==> config.mk <==
export PLATFORM = ihp-sg13g2
export DESIGN_NAME = coeff_fetch_seq
export DESIGN_NICKNAME = d
export VERILOG_FILES = /design/src/rtl/coeff_fetch_seq.sv
export SDC_FILE = /design/constraint.sdc
export NUM_CORES = 1
export LEC_CHECK = 0
export BUFFER_PORTS_ARGS = -buffer_cell sg13g2_buf_2
export CAP_MARGIN = 20
export CORE_ASPECT_RATIO = 1.4
export CORE_MARGIN = 25
export CORE_UTILIZATION = 49
export CTS_CLUSTER_SIZE = 6
export DETAILED_ROUTE_END_ITERATION = 16
export PLACE_DENSITY = 0.82
export SYNTH_ARGS = -nofsm -noshare
export SYNTH_HDL_FRONTEND = slang
export SYNTH_SLANG_ARGS = --single-unit
==> constraint.sdc <==
create_clock -name clk -period 6.2 [get_ports clk]
set_input_delay 0.62 -clock clk [delete_from_list [all_inputs] [get_ports clk]]
set_output_delay 0.62 -clock clk [all_outputs]
set_load 0.05 [all_outputs]
==> src/rtl/coeff_fetch_seq.sv <==
// Coefficient fetch sequencer: reads N words from a 1-cycle-latency ROM into a 2-entry FIFO stream.
// Build option: define COEFF_FETCH_REVERSE_EN to issue addresses N-1 down to 0 (last flag on index 0).
module coeff_fetch_seq #(
    parameter int DATA_WIDTH = 32,
    parameter int ADDR_WIDTH = 6,
    parameter int NUM_COEFF  = 33
) (
    input  logic                  clk,
    input  logic                  rst_n,
    input  logic                  start,
    input  logic [ADDR_WIDTH-1:0] term_count,
    input  logic                  abort,
    output logic                  rom_rd,
    output logic [ADDR_WIDTH-1:0] rom_addr,
    input  logic [DATA_WIDTH-1:0] rom_data,
    output logic                  coeff_valid,
    input  logic                  coeff_ready,
    output logic [DATA_WIDTH-1:0] coeff_data,
    output logic [ADDR_WIDTH-1:0] coeff_idx,
    output logic                  coeff_last,
    output logic                  busy,
    output logic                  done,
    output logic                  err
);

    typedef enum logic [1:0] {IDLE, FETCH, DRAIN} state_t;

    localparam logic [ADDR_WIDTH-1:0] ONE     = ADDR_WIDTH'(1);
    localparam logic [ADDR_WIDTH:0]   MAX_CNT = (ADDR_WIDTH+1)'(NUM_COEFF);

    state_t                state, state_nxt;
    logic [ADDR_WIDTH-1:0] rem_q, addr_q;
    logic                  err_q;
    logic                  inflight_q, inflight_last_q;
    logic [ADDR_WIDTH-1:0] inflight_idx_q;

    logic [DATA_WIDTH-1:0] fifo_data [2];
    logic [ADDR_WIDTH-1:0] fifo_idx  [2];
    logic                  fifo_last [2];
    logic                  wr_ptr, rd_ptr;
    logic [1:0]            fifo_cnt;

    logic                  count_ok, accept, pop, push, room, rd_last;
    logic [ADDR_WIDTH-1:0] first_addr, next_addr, issue_cnt;
    logic [2:0]            pending;

    assign count_ok = (term_count != '0) && ({1'b0, term_count} <= MAX_CNT);
    assign accept   = (state == IDLE) && start && !abort && count_ok;

`ifdef COEFF_FETCH_REVERSE_EN
    assign first_addr = term_count - ONE;
    assign next_addr  = rom_addr - ONE;
`else
    assign first_addr = '0;
    assign next_addr  = rom_addr + ONE;
`endif

    // The first read goes out in the start cycle itself so the head entry is visible two cycles later.
    assign rom_addr  = (state == IDLE) ? (accept ? first_addr : '0) : addr_q;
    assign issue_cnt = (state == IDLE) ? term_count : rem_q;
    assign rd_last   = (issue_cnt == ONE);

    // Occupancy is counted net of this cycle's pop so a full-rate stream keeps one read outstanding.
    assign pending = {1'b0, fifo_cnt} - {2'b00, pop} + {2'b00, inflight_q};
    assign room    = (pending < 3'd2);
    assign rom_rd  = accept || ((state == FETCH) && room);

    assign push        = inflight_q;
    assign coeff_valid = (fifo_cnt != 2'd0);
    assign pop         = coeff_valid && coeff_ready;
    assign coeff_data  = fifo_data[rd_ptr];
    assign coeff_idx   = fifo_idx[rd_ptr];
    assign coeff_last  = fifo_last[rd_ptr];
    assign busy        = (state != IDLE);
    assign err         = err_q;

    always_comb begin
        state_nxt = state;
        done      = 1'b0;
        case (state)
            IDLE: begin
                if (accept) state_nxt = rd_last ? DRAIN : FETCH;
            end
            FETCH: begin
                if (abort)                  state_nxt = IDLE;
                else if (rom_rd && rd_last) state_nxt = DRAIN;
            end
            DRAIN: begin
                if (abort) begin
                    state_nxt = IDLE;
                end else if ((fifo_cnt == 2'd0) && !inflight_q) begin
                    state_nxt = IDLE;
                    done      = 1'b1;
                end
            end
            default: state_nxt = IDLE;
        endcase
    end

    always_ff @(posedge clk or posedge rst_n) begin
        if (rst_n) begin
            state           <= IDLE;
            rem_q           <= '0;
            addr_q          <= '0;
            err_q           <= 1'b0;
            inflight_q      <= 1'b0;
            inflight_idx_q  <= '0;
            inflight_last_q <= 1'b0;
        end else begin
            state <= state_nxt;
            err_q <= (state == IDLE) && start && !abort && !count_ok;
            if (rom_rd) rem_q <= issue_cnt - ONE;
            if (state_nxt == IDLE) addr_q <= '0;
            else if (rom_rd)       addr_q <= next_addr;
            inflight_q      <= rom_rd && !abort;
            inflight_idx_q  <= rom_addr;
            inflight_last_q <= rd_last;
        end
    end

    always_ff @(posedge clk or posedge rst_n) begin
        if (rst_n) begin
            for (int unsigned i = 0; i < 2; i++) begin
                fifo_data[i] <= '0;
                fifo_idx[i]  <= '0;
                fifo_last[i] <= 1'b0;
            end
            wr_ptr   <= 1'b0;
            rd_ptr   <= 1'b0;
            fifo_cnt <= 2'd0;
        end else if (abort) begin
            wr_ptr   <= 1'b0;
            rd_ptr   <= 1'b0;
            fifo_cnt <= 2'd0;
        end else begin
            if (push) begin
                fifo_data[wr_ptr] <= rom_data;
                fifo_idx[wr_ptr]  <= inflight_idx_q;
                fifo_last[wr_ptr] <= inflight_last_q;
                wr_ptr            <= ~wr_ptr;
            end
            if (pop) rd_ptr <= ~rd_ptr;
            case ({push, pop})
                2'b10:   fifo_cnt <= fifo_cnt + 2'd1;
                2'b01:   fifo_cnt <= fifo_cnt - 2'd1;
                default: fifo_cnt <= fifo_cnt;
            endcase
        end
    end

endmodule

==> metrics.txt, run 1 <==
status finished, violations left; violations in the final reports fanout limit; Worst Path Max Fanout 6; worst reg-to-reg setup slack 4.54 ns; pin count of the biggest net entering global routing 17; launch point of the worst hold path rem_q[3]$_DFFE_PP0P_; clock period minus final worst setup slack 2.18 ns; Maximum Capacitance Violations 0; num ports 93; number of buffers added on ports 92; Distinct cells, synth 33; share of the synthesized area in the top cell type 0.577; CTS tree done; quantity of hold-fixing buffers added after cts 0; count of endpoints failing setup in the final report 0; reg-to-reg endpoint fifo_data[36]$_DFFE_PP0P_; number of buffers added for setup after CTS 0; leading register cell type out of synthesis sg13g2_dfrbpq_1; average size of a mapped cell 23.2 um2; number of antenna violations at the first check in global routing 0; CTS resizes 0; synthesized instance count ~380; CTS Buf Count 17; Crit Path Class primary input to primary output; worst endpoint data arrival time about 1.6 ns; register area share after synthesis 0.577; pre-CTS setup slack 4.02 ns; core outline area 0.0176 mm2; Max Root-Sink Buffers 2; count of endpoints failing hold in the final timing report 0; crit path setup slack, layout 4.02 ns; transition at the pin with the smallest max-transition slack about 0.39 ns; biggest area contributors in the synthesized netlist sg13g2_dfrbpq_1, sg13g2_mux2_1, sg13g2_o21ai_1; share of cells above drive strength 1 0.232; die span in x 164 um; detailed placer's ending HPWL 12.5 mm; peak per-stage delay on the critical path 0.22 ns; Overall Power 2.05 mW; launching element type of the critical path primary input; setup repair after global routing missed its margin no; Congestion Overflow GR 0; Slowest cell on crit path sg13g2_mux2_1; maximum vdd drop 4.09 mV; instance area after placement 0.00976 mm2; number of cells after detailed placement between 400 and 500; DR vias 3208; count of antenna-violating nets left after detailed routing 0; residual DRC count 0; Initial Util 0.507; cells traversed along the worst timing path buf_2 > nor4_2 > mux2_1 > a22oi_1 > inv_1 > buf_2; total routing resource utilization after global routing 0.0641; Antenna Cells 0; WHS Endpoint rem_q[3]$_DFFE_PP0P_; die area ~0.034 mm2; clk root buf sg13g2_buf_8; cell type with the highest aggregate area in the netlist sg13g2_dfrbpq_1; Worst path most repeated cell sg13g2_buf_2; Syn Nets 427; count of TritonRoute iterations in the first routing pass 4; capturing element type of the critical path primary output; FF+latch count, synth 105; accumulated negative setup slack 0 ns; largest clock skew in the final design 0.00533 ns; global-route wire length before repair 24.7 mm; # clock sinks ~110; CTS H-Tree Depth 4; leading cell types in the layout, fill and taps excluded sg13g2_mux2_1, sg13g2_dfrbpq_1, sg13g2_buf_2; Power Dens Cells 195 mW/mm2; number of max-fanout violations in the final report 1; cell area after layout 0.0105 mm2; via count of the first global-routing pass about 3500; maximum clock frequency 0.458 GHz; Post-layout nets 551; height of the die approximately 210 um; number of well taps 0; Area growth, synth to finish 18.4%; Max Slew Vio Count 0; final cycle utilization of the critical path 0.352; initial DRC count 192; Cell Area, Synth around 0.0089 mm2; data required time of the worst path 5.58 ns; leading cell type in the layout, fill and taps excluded sg13g2_mux2_1; Post-Route WL 16.0 mm; number of vias per cell after detailed routing 6.25; cell depth of the worst flop-to-flop path 6; leakage power about 510 nW; clock network latency to the later pin of the worst-skew pair 0.30 ns; classification of the worst-slack hold path flip-flop to flip-flop; final routed wire length divided by cell count around 31 um; post-layout instance count excluding filler cells 513; source of the worst register-to-register timing path inflight_q$_DFF_PP0_; worst slew margin relative to its limit 0.846; CTS clock-pin slew for the worst setup and hold paths 0.03 ns; count of yosys warnings during synthesis 1; global placer's final weighted congestion 0.521; count of cells along the worst hold path 2; standard-cell rows a little over 40
==> cells in the mapped netlist (all sizes together) (3+ instances only) <==
library cell / number
nor2b: 7
or2: 4
nor2: 18
inv: 13
o21ai: 14
nand2: 5
xnor2: 3
mux2: 126
dfrbpq: 105
nand4: 3
a22oi: 3
nor4: 5
a21oi: 12
nand2b: 7
a21o: 4
and2: 8
nor3: 12
buf: 26
==> critical path: cells and delay by family <==
family                 cells  cell delay, ns
buffers and inverters      3            0.34
AO/OA/AOI/OAI              1            0.21
AND/OR/NAND/NOR            1            0.18
multiplexers               1            0.22
==> through the flow <==
step                      hold slack [ns]   util
final                               0.301  0.601
after global routing                0.324  0.601
after CTS                           0.304  0.601
after detailed placement            0.295  0.556
after global placement              0.284  0.556
after floorplan                     0.270      -
==> cell families (layout without fill, tap and decap cells) <==
| family | count (synthesis) | in the layout | share of synthesized area |
|---|---|---|---|
| mux | 126 | 126 | 0.257 |
| buf+inv | 39 | 168 | 0.0385 |
| simple gates | 75 | 75 | 0.0813 |
| xor+xnor | 5 | 5 | 0.00815 |
| flops | 105 | 105 | 0.577 |
| compound gates | 34 | 34 | 0.0381 |
==> routing by layer <==
layer | global-route usage | routed length, um | vias up
Metal4 | 0.00232 | 278 | 0
Metal2 | 0.163 | 8850 | 1470
Metal3 | 0.0973 | 6850 | 51
Metal5 | 0 | 0 | -
Metal1 | - | - | 1687
==> worst max path at each step <==
stage | startpoint | end | slack [ns] | depth (start not counted)
2_1_floorplan | rst_n | addr_q[0]$_DFFE_PP0P_ | 3.57 | 1
3_3_place_gp | term_count[1] | rom_rd | 4.05 | 6
3_5_place_dp | term_count[1] | rom_rd | 4.02 | 6
4_1_cts | term_count[1] | rom_rd | 4.02 | 6
5_1_grt | term_count[1] | rom_rd | 3.95 | 6
6_report | term_count[1] | rom_rd | 4.02 | 6
==> registers in the layout, summed over array words and instances (netlist names) <==
| register | cells |
|---|---|
| fifo_data | 64 |
| fifo_idx | 12 |
| addr_q | 6 |
| inflight_idx_q | 6 |
| rem_q | 6 |
| fifo_cnt | 2 |
| fifo_last | 2 |
| state | 2 |
| err | 1 |
| inflight_last_q | 1 |
| inflight_q | 1 |
| rd_ptr | 1 |
| wr_ptr | 1 |
==> cell type report <==
| type | count | area [um2] |
|---|---|---|
| clock buffers | 17 | 749 |
| inverters | 13 | 78.0 |
| multi-input cells | 240 | 3420 |
| clock inverters | 7 | 38.1 |
| flip-flops and latches | 105 | 5140 |
| repair buffers | 131 | 1120 |
| fillers | 864 | 7010 |
==> report_power, final <==
part	switching (mW)	total, mW	internal, mW
clock network	0.191	0.581	0.389
logic	0.203	0.352	0.149
registers	0.0430	1.12	1.08
total	0.437	2.05	1.62
Power figures use the tool's default switching activity.
==> run 2, diff against run 1 <==
==> constraint.sdc (replaced) <==
create_clock -name clk -period 2.19 [get_ports clk]
set_input_delay 0.219 -clock clk [delete_from_list [all_inputs] [get_ports clk]]
set_output_delay 0.219 -clock clk [all_outputs]
set_load 0.05 [all_outputs]
==> run 2 against run 1 <==
Effect of this change: register-to-register slack lost 3.8 ns; cell count grew 0.39%; global-route usage grew 0.17 points; worst setup slack lost 3.6 ns; worst hold slack lost 0.20 ns; the run still ends with fanout limit unresolved; largest cell class unchanged.
==> metrics.txt, run 2 (synthesis gave the netlist of run 1 again) <==
status finished, violations left; violations in the final reports fanout limit; number of buffers added on ports 92 (unchanged); count of TritonRoute iterations in the first routing pass 4 (unchanged); uppermost metal layer occupied by signal nets Metal4; count of antenna-violating nets left after detailed routing 0 (unchanged); count of cells along the worst hold path 2 (unchanged); final cycle utilization of the critical path 0.815; launch point of the worst hold path abort; Routed Metal3 length 6.62 mm (-3.4%); CTS Buf Count 17 (unchanged); post-layout instance count excluding filler cells 515 (+0.39%); launching element type of the critical path flip-flop; routed length on Metal4 307 um (+10%); crit path setup slack, layout 0.406 ns (-3.61 ns); CTS H-Tree Depth 4 (unchanged); global-route wire length before repair 25.5 mm (+3.1%); Antenna Cells 0 (unchanged); number of vias per cell after detailed routing 6.35 (+1.6%); die area 0.0344 mm2 (unchanged); reg-to-reg endpoint rem_q[0]$_DFFE_PP0P_; Max Root-Sink Buffers 2 (unchanged); Initial Util 0.507 (unchanged); Post-Route WL 16.1 mm (+0.79%); area occupied by multi-input gates 0.00342 mm2 (unchanged); Post-layout nets 553 (+0.36%); Crit Path Class flip-flop to primary output; CTS clock-pin slew for the worst setup and hold paths 0.03 ns (about the same); # clock sinks 105 (unchanged); number of buffers added for setup after CTS 0 (unchanged); Top reg by flops fifo_data; residual DRC count 0 (unchanged); number of cells after detailed placement 491 (+0.41%); total routing resource utilization after global routing 0.0658 (+0.00170); CTS resizes 0 (unchanged); Sequential cell area 0.00514 mm2 (unchanged); accumulated negative setup slack 0 ns (unchanged); transition at the pin with the smallest max-transition slack 0.377 ns (-0.00801 ns); source of the worst register-to-register timing path inflight_q$_DFF_PP0_; Maximum Capacitance Violations 0 (unchanged); capturing element type of the critical path primary output; maximum vdd drop 7.78 mV (+90%); cell depth of the worst flop-to-flop path 8 (+2); die span in x 164 um (unchanged); leakage power 517 nW (+0.75%); number of flip-flops in the largest register 64 (unchanged); pre-CTS setup slack 0.606 ns (-3.41 ns); via count of the first global-routing pass 3632 (+2.5%); final routed wire length divided by cell count 31.3 um (+0.40%); number of well taps 0 (unchanged); count of endpoints failing hold in the final timing report 0 (unchanged); instance area after placement 0.00978 mm2 (+0.17%); detailed placer's ending HPWL 12.6 mm (+0.50%); biggest registers after layout fifo_data: 64 flops, fifo_idx: 12 flops; clock network latency to the later pin of the worst-skew pair 0.30 ns (about the same); largest clock skew in the final design 0.00316 ns (-0.00217 ns); fill cell total of the finished layout 855 (-1.0%); worst reg-to-reg setup slack 0.71 ns (-3.83 ns); clock period minus final worst setup slack 1.78 ns; count of endpoints failing setup in the final report 0 (unchanged); core outline area 0.0176 mm2 (unchanged); height of the die 210 um (unchanged); leading cell type in the layout, fill and taps excluded sg13g2_mux2_1; DR vias 3271 (+2.0%); WHS Endpoint rd_ptr$_DFFE_PP0P_; data required time of the worst path 1.97 ns (-3.61 ns); worst slew margin relative to its limit 0.850 (+0.00319); cell area after layout 0.0106 mm2 (+0.16%); setup repair after global routing missed its margin no; initial DRC count 178 (-7.3%); num ports 93 (unchanged); number of max-fanout violations in the final report 1 (unchanged); share of cells above drive strength 1 0.233 (+0.00104); leading cell types in the layout, fill and taps excluded sg13g2_mux2_1, sg13g2_dfrbpq_1, sg13g2_buf_2; number of antenna violations at the first check in global routing 0 (unchanged); worst endpoint data arrival time 1.57 ns (about the same); Power Dens Cells 550 mW/mm2 (+180%); maximum clock frequency 0.561 GHz; global placer's final weighted congestion 0.537 (+3.0%); wire length on Metal2 9.18 mm (+3.7%); Worst Path Max Fanout 8 (+2); Max Slew Vio Count 0 (unchanged); standard-cell rows 41 (unchanged); quantity of hold-fixing buffers added after cts 0 (unchanged); CTS tree done; Congestion Overflow GR 0 (unchanged); clk root buf sg13g2_buf_8; pin count of the biggest net entering global routing 17 (unchanged); classification of the worst-slack hold path primary input to flip-flop; Area growth, synth to finish 18.6%
[run 2: through the flow]
stage                     power, mW  utilization  hold WS, ns
after floorplan                3.91            -        0.270
after global placement         4.18        0.557        0.280
after detailed placement       4.21        0.557        0.294
after CTS                      5.86        0.602       0.0876
after global routing           6.01        0.602       0.0875
final                          5.81        0.602       0.0963
[run 2: metal layers]
metal,up-vias,GRT usage
Metal2,1534,0.174
Metal1,1693,-
Metal5,-,0
Metal4,0,0
Metal3,44,0.0969
[run 2: power breakdown]
| group | switching [mW] | internal [mW] | total, mW |
|---|---|---|---|
| Sequential | 0.125 | 3.05 | 3.18 |
| Clock | 0.534 | 1.10 | 1.64 |
| Combinational | 0.578 | 0.424 | 1.00 |
[run 2: area by class of cell]
| cell class | count | share of cell area |
|---|---|---|
| clock inverter | 7 | 0.00361 |
| inverter | 13 | 0.00756 |
| timing repair buffer | 133 | 0.107 |
| clock buffer | 17 | 0.0709 |
| multi-input combinational | 240 | 0.324 |
| sequential | 105 | 0.487 |
[run 2: worst max-delay path by stage]
stage,depth (start not counted),end,from
final,7,rom_addr[5],state[0]$_DFF_PP0_
after global routing,7,rom_addr[5],state[0]$_DFF_PP0_
after CTS,7,rom_addr[5],state[0]$_DFF_PP0_
after detailed placement,8,rem_q[0]$_DFFE_PP0P_,term_count[1]
after global placement,8,rem_q[0]$_DFFE_PP0P_,term_count[4]
after floorplan,3,done,fifo_cnt[1]$_DFFE_PP0P_
[run 2: critical path, stage by stage (launching register included)]
cell and delay (ns):
sg13g2_dfrbpq_1 0.27, sg13g2_nor2_2 0.15, sg13g2_inv_4 0.04, sg13g2_buf_1 0.19, sg13g2_buf_1 0.23, sg13g2_nand2_1 0.12, sg13g2_inv_1 0.09, sg13g2_buf_2 0.17
==> run 3, diff against run 2 <==
==> constraint.sdc (replaced) <==
create_clock -name clk -period 1.85 [get_ports clk]
set_input_delay 0.185 -clock clk [delete_from_list [all_inputs] [get_ports clk]]
set_output_delay 0.185 -clock clk [all_outputs]
set_load 0.05 [all_outputs]
==> run 3 against run 2 <==
Effect of this change: the run still ends with fanout limit unresolved; critical path depth stayed put; sequential share of layout area fell by 0.13 points; register-to-register slack lost 0.34 ns; critical path type unchanged.
==> metrics.txt, run 3 (synthesis gave the netlist of run 1 again) <==
status finished, violations left; violations in the final reports fanout limit; Crit Path Class flip-flop to primary output; detailed placer's ending HPWL 12.7 mm (+0.49%); number of well taps 0 (unchanged); die span in x 164 um (unchanged); Routed Metal3 length 6.60 mm (-0.26%); accumulated negative setup slack 0 ns (unchanged); DR vias 3219 (-1.6%); height of the die 210 um (unchanged); count of endpoints failing setup in the final report 0 (unchanged); Top reg by flops fifo_data; leading cell types in the layout, fill and taps excluded sg13g2_mux2_1, sg13g2_dfrbpq_1, sg13g2_buf_2; number of buffers added for setup after CTS 0 (unchanged); clock network latency to the later pin of the worst-skew pair 0.30 ns (about the same); Maximum Capacitance Violations 0 (unchanged); uppermost metal layer occupied by signal nets Metal4; final routed wire length divided by cell count 30.9 um (-1.1%); count of endpoints failing hold in the final timing report 0 (unchanged); global placer's final weighted congestion 0.534 (-0.52%); clk root buf sg13g2_buf_8; number of vias per cell after detailed routing 6.21 (-2.2%); Post-Route WL 16.0 mm (-0.50%); total routing resource utilization after global routing 0.0639 (-0.00187); global-route wire length before repair 24.5 mm (-3.9%); data required time of the worst path 1.66 ns (-0.31 ns); classification of the worst-slack hold path primary input to flip-flop; Congestion Overflow GR 0 (unchanged); transition at the pin with the smallest max-transition slack 0.346 ns (-0.0309 ns); worst slew margin relative to its limit 0.862 (+0.0123); Power Dens Cells 650 mW/mm2 (+18%); biggest registers after layout fifo_data: 64 flops, fifo_idx: 12 flops; standard-cell rows 41 (unchanged); largest clock skew in the final design 0.00601 ns (+0.00285 ns); setup repair after global routing missed its margin no; Worst Path Max Fanout 8 (unchanged); number of max-fanout violations in the final report 1 (unchanged); via count of the first global-routing pass 3469 (-4.5%); Max Slew Vio Count 0 (unchanged); capturing element type of the critical path primary output; CTS resizes 0 (unchanged); worst endpoint data arrival time 1.44 ns (-0.13 ns); CTS Buf Count 17 (unchanged); Post-layout nets 556 (+0.54%); count of TritonRoute iterations in the first routing pass 4 (unchanged); leakage power 510 nW (-1.3%); number of buffers added on ports 92 (unchanged); residual DRC count 0 (unchanged); # clock sinks 105 (unchanged); quantity of hold-fixing buffers added after cts 0 (unchanged); instance area after placement 0.00981 mm2 (+0.28%); leading cell type in the layout, fill and taps excluded sg13g2_mux2_1; pin count of the biggest net entering global routing 17 (unchanged); CTS clock-pin slew for the worst setup and hold paths 0.03 ns (about the same); final cycle utilization of the critical path 0.877; number of antenna violations at the first check in global routing 0 (unchanged); die area 0.0344 mm2 (unchanged); core outline area 0.0176 mm2 (unchanged); Max Root-Sink Buffers 2 (unchanged); clock period minus final worst setup slack 1.62 ns; num ports 93 (unchanged); maximum vdd drop 6.08 mV (-22%); Initial Util 0.507 (unchanged); CTS tree done; share of cells above drive strength 1 0.237 (+0.00444); initial DRC count 201 (+13%); launching element type of the critical path flip-flop; Antenna Cells 0 (unchanged); maximum clock frequency around 0.62 GHz; routed length on Metal4 336 um (+9.4%); wire length on Metal2 9.09 mm (-0.99%); CTS H-Tree Depth 4 (unchanged); number of flip-flops in the largest register 64 (unchanged); Area growth, synth to finish 18.9%; count of antenna-violating nets left after detailed routing 0 (unchanged); cell area after layout 0.0106 mm2 (+0.26%)
## run 3: cell type report
type	count	area, um2
multi-input combinational	240	3420
inverter	13	79.8
timing repair buffer	136	1160
fill	879	6960
clock inverter	7	38.1
clock buffer	17	749
sequential	105	5140
## run 3: final timing paths
check,start,endpoint,cells past startpoint,slack (ns)
worst max-delay path,state[0]$_DFF_PP0_,rom_addr[5],7,0.23
worst min-delay path,rom_data[27],fifo_data[59]$_DFFE_PP0P_,2,0.09
worst max register to register,state[0]$_DFF_PP0_,state[1]$_DFF_PP0_,8,0.37
worst min register to register,addr_q[2]$_DFFE_PP0P_,addr_q[2]$_DFFE_PP0P_,2,0.30
max in group asynchronous,rst_n,inflight_idx_q[5]$_DFF_PP0_,4,1.16
min in group asynchronous,rst_n,fifo_data[51]$_DFFE_PP0P_,2,0.15
## run 3: worst max-delay path: stages, from the launching register on
cell             delay, ns
sg13g2_dfrbpq_1       0.28
sg13g2_nor2_2         0.13
sg13g2_inv_4          0.06
sg13g2_buf_1          0.15
sg13g2_buf_1          0.17
sg13g2_nand2_1        0.09
sg13g2_inv_1          0.08
sg13g2_buf_2          0.17
## run 3: per-layer routing
layer   vias to the layer above  track usage
Metal2                     1460        0.169
Metal1                     1700            -
Metal3                       59       0.0941
Metal5                        -            0
Metal4                        0            0
## run 3: per-stage QoR
step	cells	hold slack (ns)	setup WS [ns]	util	power, mW
floorplan	384	0.270	0.457	-	4.63
global placement	494	0.285	0.378	0.558	4.95
detailed placement	494	0.297	0.322	0.558	4.98
CTS	518	0.0690	0.233	0.603	6.93
global route	518	0.0572	0.131	0.603	7.11
finish	518	0.0867	0.228	0.603	6.88
## run 3: power by group
part	internal (mW)	total, mW	switching [mW]
Sequential	3.61	3.76	0.144
Clock	1.30	1.94	0.632
Combinational	0.503	1.19	0.686
